## config.mk

```make
export PLATFORM = asap7
export DESIGN_NAME = motor_encoder_emulator_flat
export DESIGN_NICKNAME = d
export VERILOG_FILES = /design/src/rtl/motor_encoder_emulator_if.sv /design/src/rtl/motor_encoder_emulator.sv /design/src/flat_wrapper.sv
export SDC_FILE = /design/constraint.sdc
export NUM_CORES = 1
export LEC_CHECK = 0
export BUFFER_PORTS_ARGS = -buffer_cell BUFx2_ASAP7_75t_R
export CORE_ASPECT_RATIO = 1.4
export CORE_MARGIN = 1
export CORE_UTILIZATION = 55
export CORNER = WC
export DETAILED_ROUTE_END_ITERATION = 16
export GPL_TIMING_DRIVEN = 0
export MAX_ROUTING_LAYER = M5
export PLACE_DENSITY = 0.76
export SYNTH_ARGS = -nofsm -noshare
export SYNTH_HDL_FRONTEND = slang
export SYNTH_SLANG_ARGS = --single-unit
```

## constraint.sdc

```tcl
# times in ps, capacitances in fF
create_clock -name MOTOR_EMU_CLOCK -period 835 [get_ports MOTOR_EMU_CLOCK]
set_input_delay 83.5 -clock MOTOR_EMU_CLOCK [delete_from_list [all_inputs] [get_ports MOTOR_EMU_CLOCK]]
set_output_delay 83.5 -clock MOTOR_EMU_CLOCK [all_outputs]
set_load 3 [all_outputs]
```

## src/rtl/motor_encoder_emulator_if.sv

```systemverilog
// Encoder-emulator signal bundle.
// The controller side uses the master modport: it drives PWM/DIR and
// receives A/B, STEP, DUTY and POS. The emulator uses the slave modport.
interface motor_encoder_emulator_if #(
    parameter int WINDOW_BITS = 12,
    parameter int POS_WIDTH   = 17
);
    logic                   MOTOR_EMU_PWM_In;
    logic [1:0]             MOTOR_EMU_DIR_InBus;
    logic                   MOTOR_EMU_ENCODERA_Out;
    logic                   MOTOR_EMU_ENCODERB_Out;
    logic                   MOTOR_EMU_STEP_Out;
    logic [WINDOW_BITS-1:0] MOTOR_EMU_DUTY_OutBus;
    logic [POS_WIDTH-1:0]   MOTOR_EMU_POS_OutBus;

    modport master (
        output MOTOR_EMU_PWM_In,
        output MOTOR_EMU_DIR_InBus,
        input  MOTOR_EMU_ENCODERA_Out,
        input  MOTOR_EMU_ENCODERB_Out,
        input  MOTOR_EMU_STEP_Out,
        input  MOTOR_EMU_DUTY_OutBus,
        input  MOTOR_EMU_POS_OutBus
    );

    modport slave (
        input  MOTOR_EMU_PWM_In,
        input  MOTOR_EMU_DIR_InBus,
        output MOTOR_EMU_ENCODERA_Out,
        output MOTOR_EMU_ENCODERB_Out,
        output MOTOR_EMU_STEP_Out,
        output MOTOR_EMU_DUTY_OutBus,
        output MOTOR_EMU_POS_OutBus
    );
endinterface

```

## src/rtl/motor_encoder_emulator.sv

```systemverilog
// DC motor + quadrature encoder emulator.
// PWM duty is measured over 2^WINDOW_BITS-clock windows, turned into an
// edge rate by a phase accumulator, and each accumulator carry steps a
// Gray-code A/B state machine forward or reverse.
// Optional build macro MOTOR_EMU_INERTIA_EN: the effective rate slews toward
// the latched duty by at most RAMP_STEP per window instead of following it.
module motor_encoder_emulator #(
    parameter int WINDOW_BITS = 12,
    parameter int ACC_WIDTH   = 16,
    parameter int POS_WIDTH   = 17,
    parameter int RAMP_STEP   = 64
) (
    input  logic                        MOTOR_EMU_CLOCK,
    input  logic                        MOTOR_EMU_RESET_InHigh,
    motor_encoder_emulator_if.slave     bus
);
    localparam logic [WINDOW_BITS-1:0] WIN_MAX = {WINDOW_BITS{1'b1}};

    // Encoding chosen so that the state value is directly {A, B}.
    typedef enum logic [1:0] {
        S0 = 2'b00,
        S1 = 2'b10,
        S2 = 2'b11,
        S3 = 2'b01
    } quad_t;

    logic clk;
    logic srst;
    assign clk  = MOTOR_EMU_CLOCK;
    assign srst = MOTOR_EMU_RESET_InHigh;

    // Input synchronizers: bit 0 is PWM, bits 2:1 are DIR.
    logic [2:0] raw_in;
    logic [2:0] meta_reg;
    logic [2:0] sync_reg;
    assign raw_in = {bus.MOTOR_EMU_DIR_InBus, bus.MOTOR_EMU_PWM_In};

    genvar gi;
    generate
        for (gi = 0; gi < 3; gi++) begin : g_sync
            // Two-flop synchronizer per asynchronous input bit; left unreset so
            // the inputs are already settled when reset is released.
            always_ff @(posedge clk) begin
                meta_reg[gi] <= raw_in[gi];
                sync_reg[gi] <= meta_reg[gi];
            end
        end
    endgenerate

    logic       pwm_s;
    logic [1:0] dir_s;
    logic       fwd;
    logic       rev;
    logic       moving;
    assign pwm_s  = sync_reg[0];
    assign dir_s  = sync_reg[2:1];
    assign fwd    = (dir_s == 2'b10);
    assign rev    = (dir_s == 2'b01);
    assign moving = fwd | rev;

    // Duty measurement
    logic [WINDOW_BITS-1:0] window_reg;
    logic [WINDOW_BITS-1:0] high_reg;
    logic [WINDOW_BITS-1:0] duty_reg;
    logic [WINDOW_BITS-1:0] high_next;
    logic                   window_end;

    assign window_end = (window_reg == WIN_MAX);
    assign high_next  = (pwm_s && (high_reg != WIN_MAX)) ? high_reg + 1'b1 : high_reg;

    // Free-running window; latch the saturated high count at the last cycle.
    always_ff @(posedge clk) begin
        if (srst) begin
            window_reg <= '0;
            high_reg   <= '0;
            duty_reg   <= '0;
        end else begin
            window_reg <= window_reg + 1'b1;
            if (window_end) begin
                duty_reg <= high_next;
                high_reg <= '0;
            end else begin
                high_reg <= high_next;
            end
        end
    end

    logic [ACC_WIDTH-1:0] rate_eff;

`ifdef MOTOR_EMU_INERTIA_EN
    localparam logic [ACC_WIDTH-1:0] RAMP = ACC_WIDTH'(RAMP_STEP);

    logic [ACC_WIDTH-1:0] rate_reg;
    logic [ACC_WIDTH-1:0] rate_next;
    logic [ACC_WIDTH-1:0] ramp_target;

    // Slew toward the newly latched duty, landing exactly once within RAMP.
    always_comb begin
        ramp_target = ACC_WIDTH'(high_next);
        rate_next   = rate_reg;
        if (!moving) begin
            rate_next = '0;
        end else if (window_end) begin
            if (rate_reg < ramp_target) begin
                rate_next = (ramp_target - rate_reg > RAMP) ? rate_reg + RAMP : ramp_target;
            end else begin
                rate_next = (rate_reg - ramp_target > RAMP) ? rate_reg - RAMP : ramp_target;
            end
        end
    end

    // Effective-rate register; brake drops it to zero at once.
    always_ff @(posedge clk) begin
        if (srst) begin
            rate_reg <= '0;
        end else begin
            rate_reg <= rate_next;
        end
    end

    assign rate_eff = rate_reg;
`else
    assign rate_eff = ACC_WIDTH'(duty_reg);
`endif

    // Phase accumulator: a carry out of the sum requests one step.
    logic [ACC_WIDTH-1:0] acc_reg;
    logic [ACC_WIDTH:0]   acc_sum;
    logic                 step_req;

    assign acc_sum  = {1'b0, acc_reg} + {1'b0, rate_eff};
    assign step_req = moving & acc_sum[ACC_WIDTH];

    // Accumulate while driven; hold at zero while braking.
    always_ff @(posedge clk) begin
        if (srst) begin
            acc_reg <= '0;
        end else if (moving) begin
            acc_reg <= acc_sum[ACC_WIDTH-1:0];
        end else begin
            acc_reg <= '0;
        end
    end

    // Quadrature state machine
    quad_t                state_reg;
    quad_t                state_next;
    logic                 step_reg;
    logic [POS_WIDTH-1:0] pos_reg;

    // Next Gray state from the current state and synchronized direction.
    always_comb begin
        state_next = state_reg;
        if (step_req) begin
            if (fwd) begin
                case (state_reg)
                    S0:      state_next = S1;
                    S1:      state_next = S2;
                    S2:      state_next = S3;
                    default: state_next = S0;
                endcase
            end else begin
                case (state_reg)
                    S0:      state_next = S3;
                    S3:      state_next = S2;
                    S2:      state_next = S1;
                    default: state_next = S0;
                endcase
            end
        end
    end

    // State, step pulse and signed position all update on the same edge.
    always_ff @(posedge clk) begin
        if (srst) begin
            state_reg <= S0;
            step_reg  <= 1'b0;
            pos_reg   <= '0;
        end else begin
            state_reg <= state_next;
            step_reg  <= step_req;
            if (step_req) begin
                pos_reg <= fwd ? pos_reg + POS_WIDTH'(1) : pos_reg - POS_WIDTH'(1);
            end
        end
    end

    assign bus.MOTOR_EMU_ENCODERA_Out = state_reg[1];
    assign bus.MOTOR_EMU_ENCODERB_Out = state_reg[0];
    assign bus.MOTOR_EMU_STEP_Out     = step_reg;
    assign bus.MOTOR_EMU_DUTY_OutBus  = duty_reg;
    assign bus.MOTOR_EMU_POS_OutBus   = pos_reg;
endmodule

```

## src/flat_wrapper.sv

```systemverilog
// flat-port wrapper written by rule: the top's interface ports become plain ports
module motor_encoder_emulator_flat 
#(
    parameter int WINDOW_BITS = 12,
    parameter int ACC_WIDTH   = 16,
    parameter int POS_WIDTH   = 17,
    parameter int RAMP_STEP   = 64
)
  (MOTOR_EMU_CLOCK, MOTOR_EMU_RESET_InHigh, bus_MOTOR_EMU_PWM_In, bus_MOTOR_EMU_DIR_InBus, bus_MOTOR_EMU_ENCODERA_Out, bus_MOTOR_EMU_ENCODERB_Out, bus_MOTOR_EMU_STEP_Out, bus_MOTOR_EMU_DUTY_OutBus, bus_MOTOR_EMU_POS_OutBus);
  motor_encoder_emulator_if #(.WINDOW_BITS(WINDOW_BITS), .POS_WIDTH(POS_WIDTH)) bus_i ();
  input  logic MOTOR_EMU_CLOCK;
  input  logic MOTOR_EMU_RESET_InHigh;
  input wire logic [$bits(bus_i.MOTOR_EMU_PWM_In)-1:0] bus_MOTOR_EMU_PWM_In;
  input wire logic [$bits(bus_i.MOTOR_EMU_DIR_InBus)-1:0] bus_MOTOR_EMU_DIR_InBus;
  output wire logic [$bits(bus_i.MOTOR_EMU_ENCODERA_Out)-1:0] bus_MOTOR_EMU_ENCODERA_Out;
  output wire logic [$bits(bus_i.MOTOR_EMU_ENCODERB_Out)-1:0] bus_MOTOR_EMU_ENCODERB_Out;
  output wire logic [$bits(bus_i.MOTOR_EMU_STEP_Out)-1:0] bus_MOTOR_EMU_STEP_Out;
  output wire logic [$bits(bus_i.MOTOR_EMU_DUTY_OutBus)-1:0] bus_MOTOR_EMU_DUTY_OutBus;
  output wire logic [$bits(bus_i.MOTOR_EMU_POS_OutBus)-1:0] bus_MOTOR_EMU_POS_OutBus;
  assign bus_i.MOTOR_EMU_PWM_In = bus_MOTOR_EMU_PWM_In;
  assign bus_i.MOTOR_EMU_DIR_InBus = bus_MOTOR_EMU_DIR_InBus;
  assign bus_MOTOR_EMU_ENCODERA_Out = bus_i.MOTOR_EMU_ENCODERA_Out;
  assign bus_MOTOR_EMU_ENCODERB_Out = bus_i.MOTOR_EMU_ENCODERB_Out;
  assign bus_MOTOR_EMU_STEP_Out = bus_i.MOTOR_EMU_STEP_Out;
  assign bus_MOTOR_EMU_DUTY_OutBus = bus_i.MOTOR_EMU_DUTY_OutBus;
  assign bus_MOTOR_EMU_POS_OutBus = bus_i.MOTOR_EMU_POS_OutBus;
  motor_encoder_emulator #(.WINDOW_BITS(WINDOW_BITS), .ACC_WIDTH(ACC_WIDTH), .POS_WIDTH(POS_WIDTH), .RAMP_STEP(RAMP_STEP)) u_core (.MOTOR_EMU_CLOCK(MOTOR_EMU_CLOCK), .MOTOR_EMU_RESET_InHigh(MOTOR_EMU_RESET_InHigh), .bus(bus_i));
endmodule
```

## asap7_excerpts/config.mk

```make
# From asap7/config.mk (excerpt)
# The design's config.mk overrides what is set with ?=.
export DONT_USE_CELLS          = *x1p*_ASAP7* *xp*_ASAP7*
export DONT_USE_CELLS          += SDF* ICG*
export IO_PLACER_H             ?= M4
export IO_PLACER_V             ?= M5
export PLACE_DENSITY ?= 0.60
export MIN_ROUTING_LAYER       ?= M2
export MIN_CLK_ROUTING_LAYER   ?= M4
export MAX_ROUTING_LAYER       ?= M7
```

## asap7_excerpts/tech.lef

```lef
# From asap7/lef/asap7_tech_1x_201209.lef (excerpt)
LAYER M1
  TYPE ROUTING ;
  DIRECTION VERTICAL ;
  PITCH 0.036 ;
  WIDTH 0.018 ;
END M1
LAYER M2
  TYPE ROUTING ;
  DIRECTION HORIZONTAL ;
  WIDTH 0.018 ;
  PITCH 0.045 0.036 ;
END M2
LAYER M3
  TYPE ROUTING ;
  DIRECTION VERTICAL ;
  PITCH 0.036 ;
  WIDTH 0.018 ;
END M3
LAYER M4
  TYPE ROUTING ;
  DIRECTION HORIZONTAL ;
  PITCH 0.048 ;
  WIDTH 0.024 ;
END M4
LAYER M5
  TYPE ROUTING ;
  DIRECTION VERTICAL ;
  PITCH 0.048 ;
  WIDTH 0.024 ;
END M5
LAYER M6
  TYPE ROUTING ;
  DIRECTION HORIZONTAL ;
  PITCH 0.064 ;
  WIDTH 0.032 ;
END M6
LAYER M7
  TYPE ROUTING ;
  DIRECTION VERTICAL ;
  PITCH 0.064 ;
  WIDTH 0.032 ;
  TYPE ROUTING ;
  DIRECTION VERTICAL ;
END M7
# From asap7/lef/asap7sc7p5t_28_R_1x_220121a.lef (excerpt)
SITE asap7sc7p5t
  CLASS CORE ;
  SIZE 0.054 BY 0.270 ;
END asap7sc7p5t
```

## asap7_excerpts/setRC.tcl

```tcl
# From asap7/setRC.tcl (excerpt)
# Resistance in kohm and capacitance in fF, per um of wire. Final timing uses extracted values instead.
set_layer_rc -layer M2 -resistance 4.62311E-02 -capacitance 1.84542E-01
set_layer_rc -layer M3 -resistance 3.63251E-02 -capacitance 1.53955E-01
set_layer_rc -layer M4 -resistance 2.03083E-02 -capacitance 1.89434E-01
set_layer_rc -layer M5 -resistance 1.93005E-02 -capacitance 1.71593E-01
set_layer_rc -layer M6 -resistance 1.18619E-02 -capacitance 1.76146E-01
set_layer_rc -layer M7 -resistance 1.25311E-02 -capacitance 1.47030E-01
set_wire_rc -signal -resistance 3.23151E-02 -capacitance 1.73323E-01
set_wire_rc -clock -resistance 5.13971E-02 -capacitance 1.44549E-01
```

## asap7_excerpts/cells.lib

```liberty
/* Parts of the Liberty data used for synthesis and timing (excerpt, values as in the source). It
   holds, for a selection of cell families, the type with the most total area after synthesis of the
   first run. It also covers part of the worst setup path after synthesis of the first run. Delay
   tables are given for some arcs of that path. Where several tables fit an arc's edges, the slowest
   sets its delay; tables that set no delay on this path are left out. All files have the units and
   conditions of the first. Everything else is left out. */
/* asap7/lib/NLDM/asap7sc7p5t_INVBUF_RVT_SS_nldm_220122.lib.gz */
library (asap7sc7p5t_INVBUF_RVT_SS_nldm_211120) {
  delay_model : table_lookup;
  capacitive_load_unit (1,ff);
  leakage_power_unit : "1pW";
  time_unit : "1ps";
  voltage_unit : "1V";
  nom_temperature : 100;
  nom_voltage : 0.63;
  operating_conditions (PVT_0P63V_100C) {
    process : 1;
    temperature : 100;
    voltage : 0.63;
  }
  lu_table_template (delay_template_7x7_x1) {
    variable_1 : input_net_transition;
    variable_2 : total_output_net_capacitance;
  }
  cell (BUFx2_ASAP7_75t_R) {
    area : 0.0729;
    pin (Y) {
      direction : output;
      function : "A";
      timing () {
        related_pin : "A";
        timing_sense : positive_unate;
        timing_type : combinational;
        cell_fall (delay_template_7x7_x1) {
          index_1 ("5, 10, 20, 40, 80, 160, 320");
          index_2 ("1.44, 2.88, 5.76, 11.52, 23.04, 46.08, 92.16");
          values ( \
            "27.6902, 32.3373, 40.2369, 54.6986, 82.7959, 138.678, 250.223", \
            "29.3422, 33.9744, 41.8852, 56.3616, 84.4575, 140.361, 251.908", \
            "32.9584, 37.607, 45.5072, 60.0092, 88.1342, 144.035, 255.588", \
            "39.9892, 44.6455, 52.5143, 66.8659, 94.9252, 150.788, 262.339", \
            "51.0861, 56.051, 64.2226, 78.8034, 106.827, 162.144, 273.686", \
            "65.5947, 71.0918, 79.6918, 94.6481, 122.853, 178.479, 288.892", \
            "84.2326, 90.3932, 99.7744, 115.247, 143.56, 199.475, 310.949" \
          );
        }
      }
    }
    pin (A) {
      direction : input;
      capacitance : 0.5065;
    }
  }
}
/* asap7/lib/NLDM/asap7sc7p5t_SEQ_RVT_SS_nldm_220123.lib */
library (asap7sc7p5t_SEQ_RVT_SS_nldm_220123) {
  lu_table_template (delay_template_7x7) {
    variable_1 : input_net_transition;
    variable_2 : total_output_net_capacitance;
  }
  cell (DFFHQNx1_ASAP7_75t_R) {
    area : 0.2916;
    leakage_power () {
      value : 3148.24;
    }
    pin (QN) {
      direction : output;
      function : "IQN";
      timing () {
        related_pin : "CLK";
        timing_sense : non_unate;
        timing_type : rising_edge;
        cell_rise (delay_template_7x7) {
          index_1 ("5, 10, 20, 40, 80, 160, 320");
          index_2 ("0.72, 1.44, 2.88, 5.76, 11.52, 23.04, 46.08");
          values ( \
            "68.8935, 76.5347, 89.0468, 110.158, 148.157, 222.098, 369.315", \
            "70.7005, 78.3365, 90.8545, 111.962, 149.964, 223.905, 371.122", \
            "74.3807, 82.0118, 94.5251, 115.641, 153.635, 227.579, 374.803", \
            "81.1795, 88.81, 101.323, 122.435, 160.434, 234.392, 381.591", \
            "91.51, 99.1698, 111.686, 132.8, 170.79, 244.732, 391.961", \
            "106.218, 113.873, 126.389, 147.51, 185.513, 259.439, 406.666", \
            "126.752, 134.408, 146.944, 168.06, 206.058, 280.033, 427.459" \
          );
        }
      }
    }
    pin (CLK) {
      direction : input;
      capacitance : 0.446638;
    }
    pin (D) {
      direction : input;
      capacitance : 0.524726;
    }
    ff (IQN,IQNN) {
      clocked_on : "CLK";
      next_state : "!D";
    }
  }
}
/* asap7/lib/NLDM/asap7sc7p5t_SIMPLE_RVT_SS_nldm_211120.lib.gz */
library (asap7sc7p5t_SIMPLE_RVT_SS_nldm_211120) {
  lu_table_template (delay_template_7x7_x1) {
    variable_1 : input_net_transition;
    variable_2 : total_output_net_capacitance;
  }
  cell (AND2x2_ASAP7_75t_R) {
    area : 0.08748;
    leakage_power () {
      value : 2258.46;
    }
    pin (Y) {
      direction : output;
      function : "(A * B)";
    }
    pin (A) {
      direction : input;
      capacitance : 0.447496;
    }
    pin (B) {
      direction : input;
      capacitance : 0.490388;
    }
  }
  cell (FAx1_ASAP7_75t_R) {
    area : 0.20412;
    pin (CON) {
      direction : output;
      function : "(!A * !B) + (!A * !CI) + (!B * !CI)";
      timing () {
        related_pin : "CI";
        timing_sense : negative_unate;
        timing_type : combinational;
        when : "(!A * B)";
        cell_rise (delay_template_7x7_x1) {
          index_1 ("5, 10, 20, 40, 80, 160, 320");
          index_2 ("0.72, 1.44, 2.88, 5.76, 11.52, 23.04, 46.08");
          values ( \
            "27.9516, 37.3704, 55.892, 92.704, 166.124, 312.832, 606.115", \
            "29.31, 38.8267, 57.3897, 94.336, 167.778, 314.371, 607.774", \
            "32.0129, 41.5366, 60.1928, 97.097, 170.549, 317.345, 610.632", \
            "38.159, 47.5405, 66.3862, 103.154, 176.615, 323.43, 616.578", \
            "48.9991, 60.1423, 78.7871, 115.905, 189.378, 335.944, 628.896", \
            "62.8874, 77.562, 102.234, 142.413, 215.432, 362.049, 653.64", \
            "81.2644, 100.136, 133.055, 185.991, 268.186, 413.807, 706.208" \
          );
        }
      }
    }
    pin (SN) {
      direction : output;
      function : "(A * B * !CI) + (A * !B * CI) + (!A * B * CI) + (!A * !B * !CI)";
    }
    pin (A) {
      direction : input;
      capacitance : 1.68142;
    }
    pin (B) {
      direction : input;
      capacitance : 1.83977;
    }
    pin (CI) {
      direction : input;
      capacitance : 1.3961;
    }
  }
  cell (XNOR2x2_ASAP7_75t_R) {
    area : 0.16038;
    leakage_power () {
      value : 3279.96;
    }
    pin (Y) {
      direction : output;
      function : "(A * B) + (!A * !B)";
    }
    pin (A) {
      direction : input;
      capacitance : 0.902191;
    }
    pin (B) {
      direction : input;
      capacitance : 0.858791;
    }
  }
}
```

; ---- The excerpt's cells in the synthesized netlist of the first run
[synth_cells_by_type]
columns = cell_type, n, total_area_um2
row1 = DFFHQNx1, 78, 22.745
row2 = XNOR2x2, 40, 6.415
row3 = AND2x2, 31, 2.712
row4 = BUFx2, 33, 2.406
row5 = FAx1, 2, 0.408
row6 = types not in the excerpt (31), 327, 31.755
row7 = all cells, 511, 66.441

; ---- Slew, load and delay along the worst setup path after synthesis of the first run
; OpenSTA, ideal clock, no wires.
[synth_path_start]
path_kind = reg-to-reg
launch_clock_arrival_ps = 0.0
[synth_arcs]
columns = cell_type, pins, edges, input_transition_ps, fanout, load_cap_fF, cell_delay_ps
row1 = DFFHQNx1, CLK->QN, rise->rise, 0.0, 5, 3.14, 89.2
row2 = INVx1, A->Y, rise->fall, 62.4, 10, 5.63, 53.8
row3 = NAND2x1, A->Y, fall->rise, 65.8, 6, 3.40, 54.7
row4 = INVx1, A->Y, rise->fall, 68.1, 3, 1.39, 29.2
row5 = BUFx2, A->Y, fall->fall, 30.6, 10, 5.23, 47.8
row6 = BUFx2, A->Y, fall->fall, 33.1, 10, 8.90, 57.9
row7 = FAx1, CI->CON, fall->rise, 50.7, 3, 1.43, 50.8
row8 = INVx1, A->Y, rise->fall, 82.3, 4, 2.29, 39.6
row9 = OA211x2, A2->Y, fall->fall, 42.2, 1, 0.53, 55.1
row10 = AO21x1, B->Y, fall->fall, 20.1, 3, 1.75, 41.3
row11 = OA22x2, B2->Y, fall->fall, 25.3, 5, 3.31, 52.4
row12 = OA22x2, A1->Y, fall->fall, 28.0, 3, 1.90, 45.1
row13 = AND5x1, E->Y, fall->fall, 21.1, 1, 0.43, 38.5
row14 = OR5x1, B->Y, fall->fall, 11.5, 1, 0.52, 62.6
[synth_capture]
t_arrival_ps = 718.0
required_time_ps = 824.1
slack_ps = 106.1

==> results of run 1 <==
==> synthesized netlist by cell type, drive strengths merged, types with 14 or more instances <==
cell type | count | share of area (%)
XOR2 | 16 | 3.9
NAND2 | 28 | 3.8
DFFHQN | 78 | 34
XNOR2 | 40 | 9.7
OAI21 | 15 | 2.6
OR3 | 27 | 3.6
OR2 | 19 | 2.5
OR4 | 14 | 2.2
NOR2 | 23 | 3.0
INV | 53 | 3.5
AND3 | 20 | 2.6
AND2 | 31 | 4.1
BUF | 37 | 4.2
AO21 | 18 | 2.4
==> worst max-delay path, stage by stage (launching register included) <==
cell      delay [ps]
DFFHQNx1          97
BUFx2             59
NAND2x1           51
INVx1             36
BUFx2             57
BUFx2             68
FAx1              62
INVx1             48
OA211x2           59
AO21x1            44
OA22x2            58
OA22x2            49
AND5x1            40
OR5x1             64
==> power groups by stage <==
| stage | Clock [uW] | Combinational [uW] | Sequential [uW] |
|---|---|---|---|
| 3_5_place_dp | 0 | 9.72 | 91.8 |
| 5_1_grt | 65.8 | 10.5 | 88.1 |
| 6_report | 62.1 | 10.1 | 88.2 |
| 2_1_floorplan | 0 | 8.21 | 91.7 |
| 3_3_place_gp | 0 | 9.64 | 91.8 |
| 4_1_cts | 63.0 | 9.94 | 88.2 |
==> cell families after synthesis <==
group	after synthesis	synth area share, %
XOR/XNOR	56	13.5
flip-flops	78	34.2
adder cells (fa/ha/maj)	11	2.39
AND/OR/NAND/NOR	187	26.2
AO/OA/AOI/OAI	89	16.0
buffers and inverters	90	7.72
==> final timing paths <==
path / to / slack, ps / cells past startpoint
max: u_core.bus.MOTOR_EMU_POS_OutBus[16]$_SDFFE_PP0P_ / 33 / 13
min: u_core.meta_reg[0]$_DFF_P_ / 16 / 2
min reg2reg: u_core.pwm_s$_DFF_P_ / 61 / 1
max reg2reg: u_core.bus.MOTOR_EMU_POS_OutBus[16]$_SDFFE_PP0P_ / 33 / 13
==> per-stage QoR <==
stage / area [um2] / worst slack (ps) / total power (uW) / cells / util (%)
finish: 74.2 / 32.6 / 160 / 662 / 63.3
global placement: 71.8 / 8.24 / 101 / 641 / 61.3
global route: 74.2 / 4.50 / 165 / 662 / 63.3
detailed placement: 71.8 / 5.82 / 102 / 641 / 61.3
CTS: 74.0 / 24.1 / 161 / 660 / 63.2
floorplan: 66.4 / 106 / 99.9 / 511 / -
==> cell type report <==
type	count	area (um2)	area share, %
repair buffers	41	2.99	4.03
plain buffers	37	2.81	3.79
flip-flops and latches	78	22.7	30.7
well taps	94	2.74	3.70
inverters	53	2.33	3.15
multi-input cells	343	38.6	52.0
clock inverters	4	0.292	0.393
clock buffers	12	1.68	2.26
==> what timing repair did <==
action,in CTS,in global routing
endpoints found under the setup margin,1,1
pin swaps,0,0
resized for setup,1,0
hold endpoints to repair,3,0
hold buffers,3,0
setup buffers,0,2
==> metal layers <==
metal | vias to the layer above | global-route usage [%]
M1 | 1834 | -
M2 | 2439 | 17.9
M3 | 195 | 19.7
M4 | 41 | 2.22
M5 | 0 | 2.49
M6 | 0 | -
M7 | - | -
==> results.yml, run 1 <==
sta:
  slew_violations: 0
  worst_hold_slack_ps: 15.8
  timing.fmax_mhz: 1250
  fin_setup_tns_ps: 0
  finalCritPeriodShare_pct: 96.1
  fin_crit_ps: 802
  max-slew-margin-rel_pct: 61.2
  worst_pin_slew_ps: 124
  final_hold_viol_count: 0
  rsz0062_at_grt: "no"
  setup_violations: 0
  finalClockSkew_ps: 6.09
cells_and_area:
  largest_register_ffs: 17
  drive_above_1_share_pct: 43.5
  final_cell_mix: "DFFHQNx1, BUFx2, INVx1, XNOR2x2, AND2x2"
  diodes: 0
  syn_to_final_growth_pct: 11.6
  fill_cells: 619
  layout_commonest_cell: "DFFHQNx1"
  final_nets: 570
synthesis:
  yosysWarnings: 1
  synth_ff_type: "DFFHQNx1"
  syn_nets: 518
  synth-seq-area-share_pct: 34.2
  syn_inst: 511
  synthArstFlopShare_pct: 0
  ys_seq_elements: 78
  synth.avg_cell_area_um2: 0.130
  synth_area_um2: 66.4
  synthDistinctLibCells: 36
power_and_ir_drop:
  power_density_nw_per_um2: 2160
  seqPwrFrac_pct: 55.0
  p_comb_share_pct: 6.3
  net-switching-power_uw: 36.2
  p_int_uw: 123
  pwr-share-clk_pct: 38.7
  leakage_uw: 1.05
  peakVddDrop_mv: 0.804
  switching_share_pct: 22.6
routing:
  wl_m3_um: 646
  via_per_inst: 6.81
  drt_iter0_drc: 117
  dr_total_vias: 4509
  highest_layer: "M5"
  wl_m4_um: 74
  wl_per_cell_um: 1.78
  first_pass_iters: 4
  m2_length_um: 429
  drc_errors: 0
  drt-total-wl_um: 1180
  ant_nets: 0
placement:
  dpl.hpwl_um: 906
  gp_congestion: 0.614
  io_buffers: 36
global_routing:
  grt.total_usage_pct: 11.4
  grt-ovfl-total: 0
  grt_pass1_wl_um: 1920
  grt_max_degree: 14
  grt_pass1_vias: 4282
cts:
  cts_htree_levels: 3
  numCtsBuffers: 9
  clock-root-buffer: "BUFx4"
  clk_latency_ps: 92
  cts_tree: "built"
  clock_path_buffers: 2
  path_clk_slew_ps: 37
  clock_sinks: 78
flow_run:
  maxCapViolations: 0
min_path:
  hold_class: "in -> reg"
  min_from: "bus_MOTOR_EMU_PWM_In"
worst_setup_path:
  endpoint_kind: "register"
  worstSetupPathType: "reg -> reg"
  rr_startpoint: "u_core.dir_s[0]$_DFF_P_"
  worstPathRequired_ps: 921
  crit_start: "u_core.dir_s[0]$_DFF_P_"
  crit_arrival_ps: 889
  cp_max_fo: 10
  start_kind: "register"
die:
  die_area_um2: 169
  die_y_um: 15.0
  core_um2: 117
  die_w_um: 11.3
  ios: 37
  rows: 47
  initial_core_util_pct: 56.7
run_status:
  outcome: "finished, final reports clean"
(Power assumes the default switching activity.)
==> run 2: changes to the inputs <==
BUFFER_PORTS_ARGS = default   (was -buffer_cell BUFx2_ASAP7_75t_R)
DONT_BUFFER_PORTS = 1   (was default)
PLACE_DENSITY = 0.73   (was 0.76)
==> run 2 against run 1 <==
Against the previous run:
- clock skew grew 0.65 ps
- global-route usage is essentially flat
- fmax grew 0.12%
- final cell count shrank 5.1%
- wire length grew 1.6%
- combinational power is essentially flat
- critical endpoint unchanged
==> results.yml, run 2 (synthesis gave the netlist of run 1 again) <==
run_status:
  outcome: "finished, final reports clean"
cts:
  clock-root-buffer: "BUFx4"
  clock_sinks: 78
  numCtsBuffers: 9
  path_clk_slew_ps: 41
  clock_path_buffers: 2
  clk_latency_ps: 95
  cts_htree_levels: 3
  cts_tree: "built"
cells_and_area:
  final_nets: 536
  largest_register_ffs: 17
  layout_commonest_cell: "DFFHQNx1"
  seq_area_um2: 22.7
  final_cell_mix: "DFFHQNx1, INVx1, BUFx2, XNOR2x2, AND2x2"
  syn_to_final_growth_pct: 8.36
  fill_cells: 650
  drive_above_1_share_pct: 39.9
  multi_input_area_um2: 38.6
  diodes: 0
die:
  die_w_um: 11.3
  rows: 47
  ios: 37
  die_area_um2: 169
  initial_core_util_pct: 56.7
  core_um2: 117
  die_y_um: 15.0
sta:
  max-slew-margin-rel_pct: 62.4
  final_hold_viol_count: 0
  fin_crit_ps: 801
  rsz0062_at_grt: "no"
  fin_setup_tns_ps: 0
  finalClockSkew_ps: 6.74
  slew_violations: 0
  timing.fmax_mhz: 1250
  worst_pin_slew_ps: 120
  setup_violations: 0
  finalCritPeriodShare_pct: 96.0
routing:
  drc_errors: 0
  wl_per_cell_um: 1.91
  drt_iter0_drc: 123
  via_per_inst: 7.00
  dr_total_vias: 4396
  drt-total-wl_um: 1200
  ant_nets: 0
  first_pass_iters: 4
flow_run:
  maxCapViolations: 0
placement:
  dpl.hpwl_um: 910
  io_buffers: 0
  gp_congestion: 0.609
global_routing:
  grt-ovfl-total: 0
  grt.total_usage_pct: 11.5
  grt_pass1_vias: 4117
  grt_max_degree: 15
  grt_pass1_wl_um: 1910
worst_setup_path:
  worstPathRequired_ps: 923
  start_kind: "register"
  crit_arrival_ps: 890
  critPathBufInv: 5
  path_cells: "INVx2 > NAND2x1 > INVx1 > BUFx2 > BUFx2 > FAx1 > INVx1 > OA211x2 > AO21x1 > OA22x2 > OA22x2 > AND5x1 > OR5x1"
  cp_max_fo: 10
  endpoint_kind: "register"
  critPathSlowestCell: "DFFHQNx1"
  worstSetupPathType: "reg -> reg"
  cpPeakStageDelay_ps: 104
  path_delay_family: "buffers and inverters"
power_and_ir_drop:
  leakage_uw: 0.980
  fin_total_pwr_uw: 169
  peakVddDrop_mv: 0.871
  power_density_nw_per_um2: 2350
min_path:
  hold_class: "in -> reg"
run 2: cell types whose count changed in the layout (fill, tap and decap cells not counted):
cell | before | now
BUFx2 | 74 | 40
INVx3 | 4 | 1
INVx5 | 0 | 3
BUFx10 | 1 | 0
BUFx24 | 1 | 2
run 2: timing repair:
action / CTS / global route
pin swaps: 0 / 0
setup endpoints to repair: 1 / 1
gates resized for setup: 1 / 0
cloned: 0 / 0
setup buffers: 0 / 1
hold buffers: 6 / 0
endpoints found under the hold margin: 3 / 0
run 2: layout make-up:
cell class                      count  area share, %
Clock buffer                       12           2.65
Inverter                           53           3.24
Multi-Input combinational cell    343           53.6
Sequential cell                    78           31.6
Clock inverter                      4          0.527
Tap cell                           94           3.81
Buffer                             37           3.91
Timing Repair Buffer                7          0.709
run 2: final timing paths:
path                               from                                          endpoint  slack (ps)  depth (start not counted)
max             u_core.dir_s[1]$_DFF_P_  u_core.bus.MOTOR_EMU_POS_OutBus[16]$_SDFFE_PP0P_          34                         13
min                bus_MOTOR_EMU_PWM_In                        u_core.meta_reg[0]$_DFF_P_          13                          2
max reg2reg     u_core.dir_s[1]$_DFF_P_  u_core.bus.MOTOR_EMU_POS_OutBus[16]$_SDFFE_PP0P_          34                         13
min reg2reg  u_core.meta_reg[0]$_DFF_P_                              u_core.pwm_s$_DFF_P_          63                          1
run 2: power by group:
part / leakage [uW] / switching (uW) / internal, uW
clock network: 0.0429 / 33.6 / 37.9
logic: 0.737 / 5.01 / 4.07
registers: 0.200 / 0.828 / 87.1
total: 0.980 / 39.4 / 129
run 2: stage by stage:
step           utilization (%)  area [um2]  setup slack, ps  std cells  hold slack, ps
5_1_grt                   61.4        72.0             5.60        628            5.30
6_report                  61.4        72.0             33.6        628            12.6
3_3_place_gp              59.0        69.2             14.0        605            62.7
3_5_place_dp              59.0        69.2             7.18        605            63.4
4_1_cts                   61.4        71.9             23.6        627            9.53
2_1_floorplan                -        66.4              106        511            62.6
run 2: per-layer routing:
layer / share of wire (%) / global-route usage, % / wire, um / up-vias
M7: 0 / - / 0 / -
M6: 0 / - / 0 / 0
M5: 2.6 / 2.61 / 31 / 0
M4: 7.1 / 2.39 / 85 / 32
M3: 55 / 19.8 / 657 / 171
M2: 35 / 17.5 / 425 / 2427
M1: - / - / - / 1766
==> run 3: changes to the inputs <==
clock period = 980 ps   (was 835 ps; I/O delays follow)
==> run 3 against run 2 <==
Against the previous run:
- global-route usage did not move
- setup slack improved by 100 ps
- sequential power fell by 15%
==> results.yml, run 3 (synthesis gave the netlist of run 1 again) <==
run_status:
  outcome: "finished, final reports clean"
cells_and_area:
  syn_to_final_growth_pct: 8.23
  drive_above_1_share_pct: 39.6
  stdcell_count: 627
  largest_register_ffs: 17
  final_nets: 535
  final_cell_mix: "DFFHQNx1, INVx1, XNOR2x2, BUFx2, AND2x2"
  diodes: 0
  layout_commonest_cell: "DFFHQNx1"
  fill_cells: 652
routing:
  drt_iter0_drc: 129
  ant_nets: 0
  drt-total-wl_um: 1200
  wl_m4_um: 78
  drc_errors: 0
  via_per_inst: 6.99
  dr_total_vias: 4385
  m2_length_um: 430
  wl_per_cell_um: 1.91
  wl_m3_um: 653
  first_pass_iters: 4
cts:
  clock-root-buffer: "BUFx4"
  path_clk_slew_ps: 41
  numCtsBuffers: 9
  cts_tree: "built"
  clock_path_buffers: 2
  clk_latency_ps: 94
  clock_sinks: 78
  cts_htree_levels: 3
power_and_ir_drop:
  leakage_uw: 0.979
  peakVddDrop_mv: 0.743
  power_density_nw_per_um2: 2010
  fin_total_pwr_uw: 144
die:
  die_area_um2: 169
  core_um2: 117
  die_y_um: 15.0
  die_w_um: 11.3
  initial_core_util_pct: 56.7
  rows: 47
  ios: 37
min_path:
  hold_class: "in -> reg"
  holdPathEnd: "u_core.meta_reg[0]$_DFF_P_"
  min_from: "bus_MOTOR_EMU_PWM_In"
  holdPathStages: 2
worst_setup_path:
  rr_startpoint: "u_core.dir_s[1]$_DFF_P_"
  cp_max_fo: 10
  cp_common_cell: "INVx1"
  worstPathRequired_ps: 1068
  crit_arrival_ps: 933
  reg2reg_to: "u_core.bus.MOTOR_EMU_POS_OutBus[16]$_SDFFE_PP0P_"
  path_cells: "INVx1 > NAND2x1 > INVx1 > BUFx2 > BUFx2 > FAx1 > INVx1 > OA211x2 > AO21x1 > OA22x2 > OA22x2 > AND5x1 > OR5x1"
  cpPeakStageDelay_ps: 108
  worstSetupPathType: "reg -> reg"
  critPathSlowestCell: "DFFHQNx1"
  start_kind: "register"
  rrSetupSlack_ps: 135
  endpoint_kind: "register"
  r2r_cells: 13
sta:
  timing.fmax_mhz: 1180
  max-slew-margin-rel_pct: 62.6
  slew_violations: 0
  rsz0062_at_grt: "no"
  fin_crit_ps: 845
  finalCritPeriodShare_pct: 86.2
  finalClockSkew_ps: 6.88
  setup_violations: 0
  final_hold_viol_count: 0
  fin_setup_tns_ps: 0
  worst_pin_slew_ps: 120
global_routing:
  grt-ovfl-total: 0
  grt_max_degree: 15
  grt.total_usage_pct: 11.5
  grt_pass1_vias: 4117
  grt_pass1_wl_um: 1910
placement:
  dpl.cell_count: 605
  io_buffers: 0
  gp_congestion: 0.609
  dpl.hpwl_um: 910
flow_run:
  maxCapViolations: 0
run 3: cell types whose count changed in the layout (fill, tap and decap cells not counted):
cell | previous run | this run
INVx1 | 52 | 53
BUFx2 | 40 | 39
INVx2 | 1 | 0
run 3: layout make-up:
| type | instances | area [um2] | area share [%] |
|---|---|---|---|
| buffer | 37 | 2.81 | 3.91 |
| clock buffer | 12 | 1.91 | 2.66 |
| clock inverter | 4 | 0.379 | 0.527 |
| inverter | 53 | 2.32 | 3.22 |
| multi-input combinational | 343 | 38.6 | 53.6 |
| sequential | 78 | 22.7 | 31.6 |
| tap | 94 | 2.74 | 3.81 |
| timing repair buffer | 6 | 0.437 | 0.608 |
run 3: worst max-delay path: cells and delay by family (launching register included):
| kind | cells | cell delay [ps] |
|---|---|---|
| AO/OA/AOI/OAI | 4 | 210 |
| adder cells (fa/ha/maj) | 1 | 61 |
| buffers and inverters | 5 | 279 |
| flip-flops | 1 | 108 |
| AND/OR/NAND/NOR | 3 | 174 |
run 3: per-layer routing:
metal  track usage [%]  share of wire (%)
M4                2.39                6.5
M3                19.8                 55
M2                17.5                 36
M7                   -                  0
M6                   -                  0
M5                2.61                2.7
run 3: stage by stage:
| stage | util [%] | hold slack (ps) | setup slack, ps | area, um2 |
|---|---|---|---|---|
| floorplan | - | 62.6 | 251 | 66.4 |
| global placement | 59.0 | 62.7 | 159 | 69.2 |
| detailed placement | 59.0 | 63.4 | 152 | 69.2 |
| CTS | 61.3 | 0.132 | 143 | 71.8 |
| global route | 61.4 | 19.8 | 106 | 71.9 |
| finish | 61.4 | 27.1 | 135 | 71.9 |
run 3: power by group:
group | internal (uW) | leakage [uW] | switching [uW]
sequential | 74.2 | 0.200 | 0.722
combinational | 3.43 | 0.736 | 4.25
clock | 32.3 | 0.0429 | 28.5
run 3: worst max path at each step:
stage                                 start  slack, ps  depth (start not counted)                                                to
finish              u_core.dir_s[1]$_DFF_P_        135                         13  u_core.bus.MOTOR_EMU_POS_OutBus[16]$_SDFFE_PP0P_
CTS                 u_core.dir_s[1]$_DFF_P_        143                         13  u_core.bus.MOTOR_EMU_POS_OutBus[16]$_SDFFE_PP0P_
global placement    u_core.dir_s[1]$_DFF_P_        159                         13  u_core.bus.MOTOR_EMU_POS_OutBus[16]$_SDFFE_PP0P_
detailed placement  u_core.dir_s[1]$_DFF_P_        152                         13  u_core.bus.MOTOR_EMU_POS_OutBus[16]$_SDFFE_PP0P_
floorplan           u_core.dir_s[1]$_DFF_P_        251                         13  u_core.bus.MOTOR_EMU_POS_OutBus[16]$_SDFFE_PP0P_
global route        u_core.dir_s[1]$_DFF_P_        106                         13  u_core.bus.MOTOR_EMU_POS_OutBus[16]$_SDFFE_PP0P_
run 3: timing repair:
| action | CTS | global route |
|---|---|---|
| resized for setup | 0 | 0 |
| setup buffers | 0 | 0 |
| hold buffers | 5 | 1 |
| hold endpoints to repair | 3 | 1 |
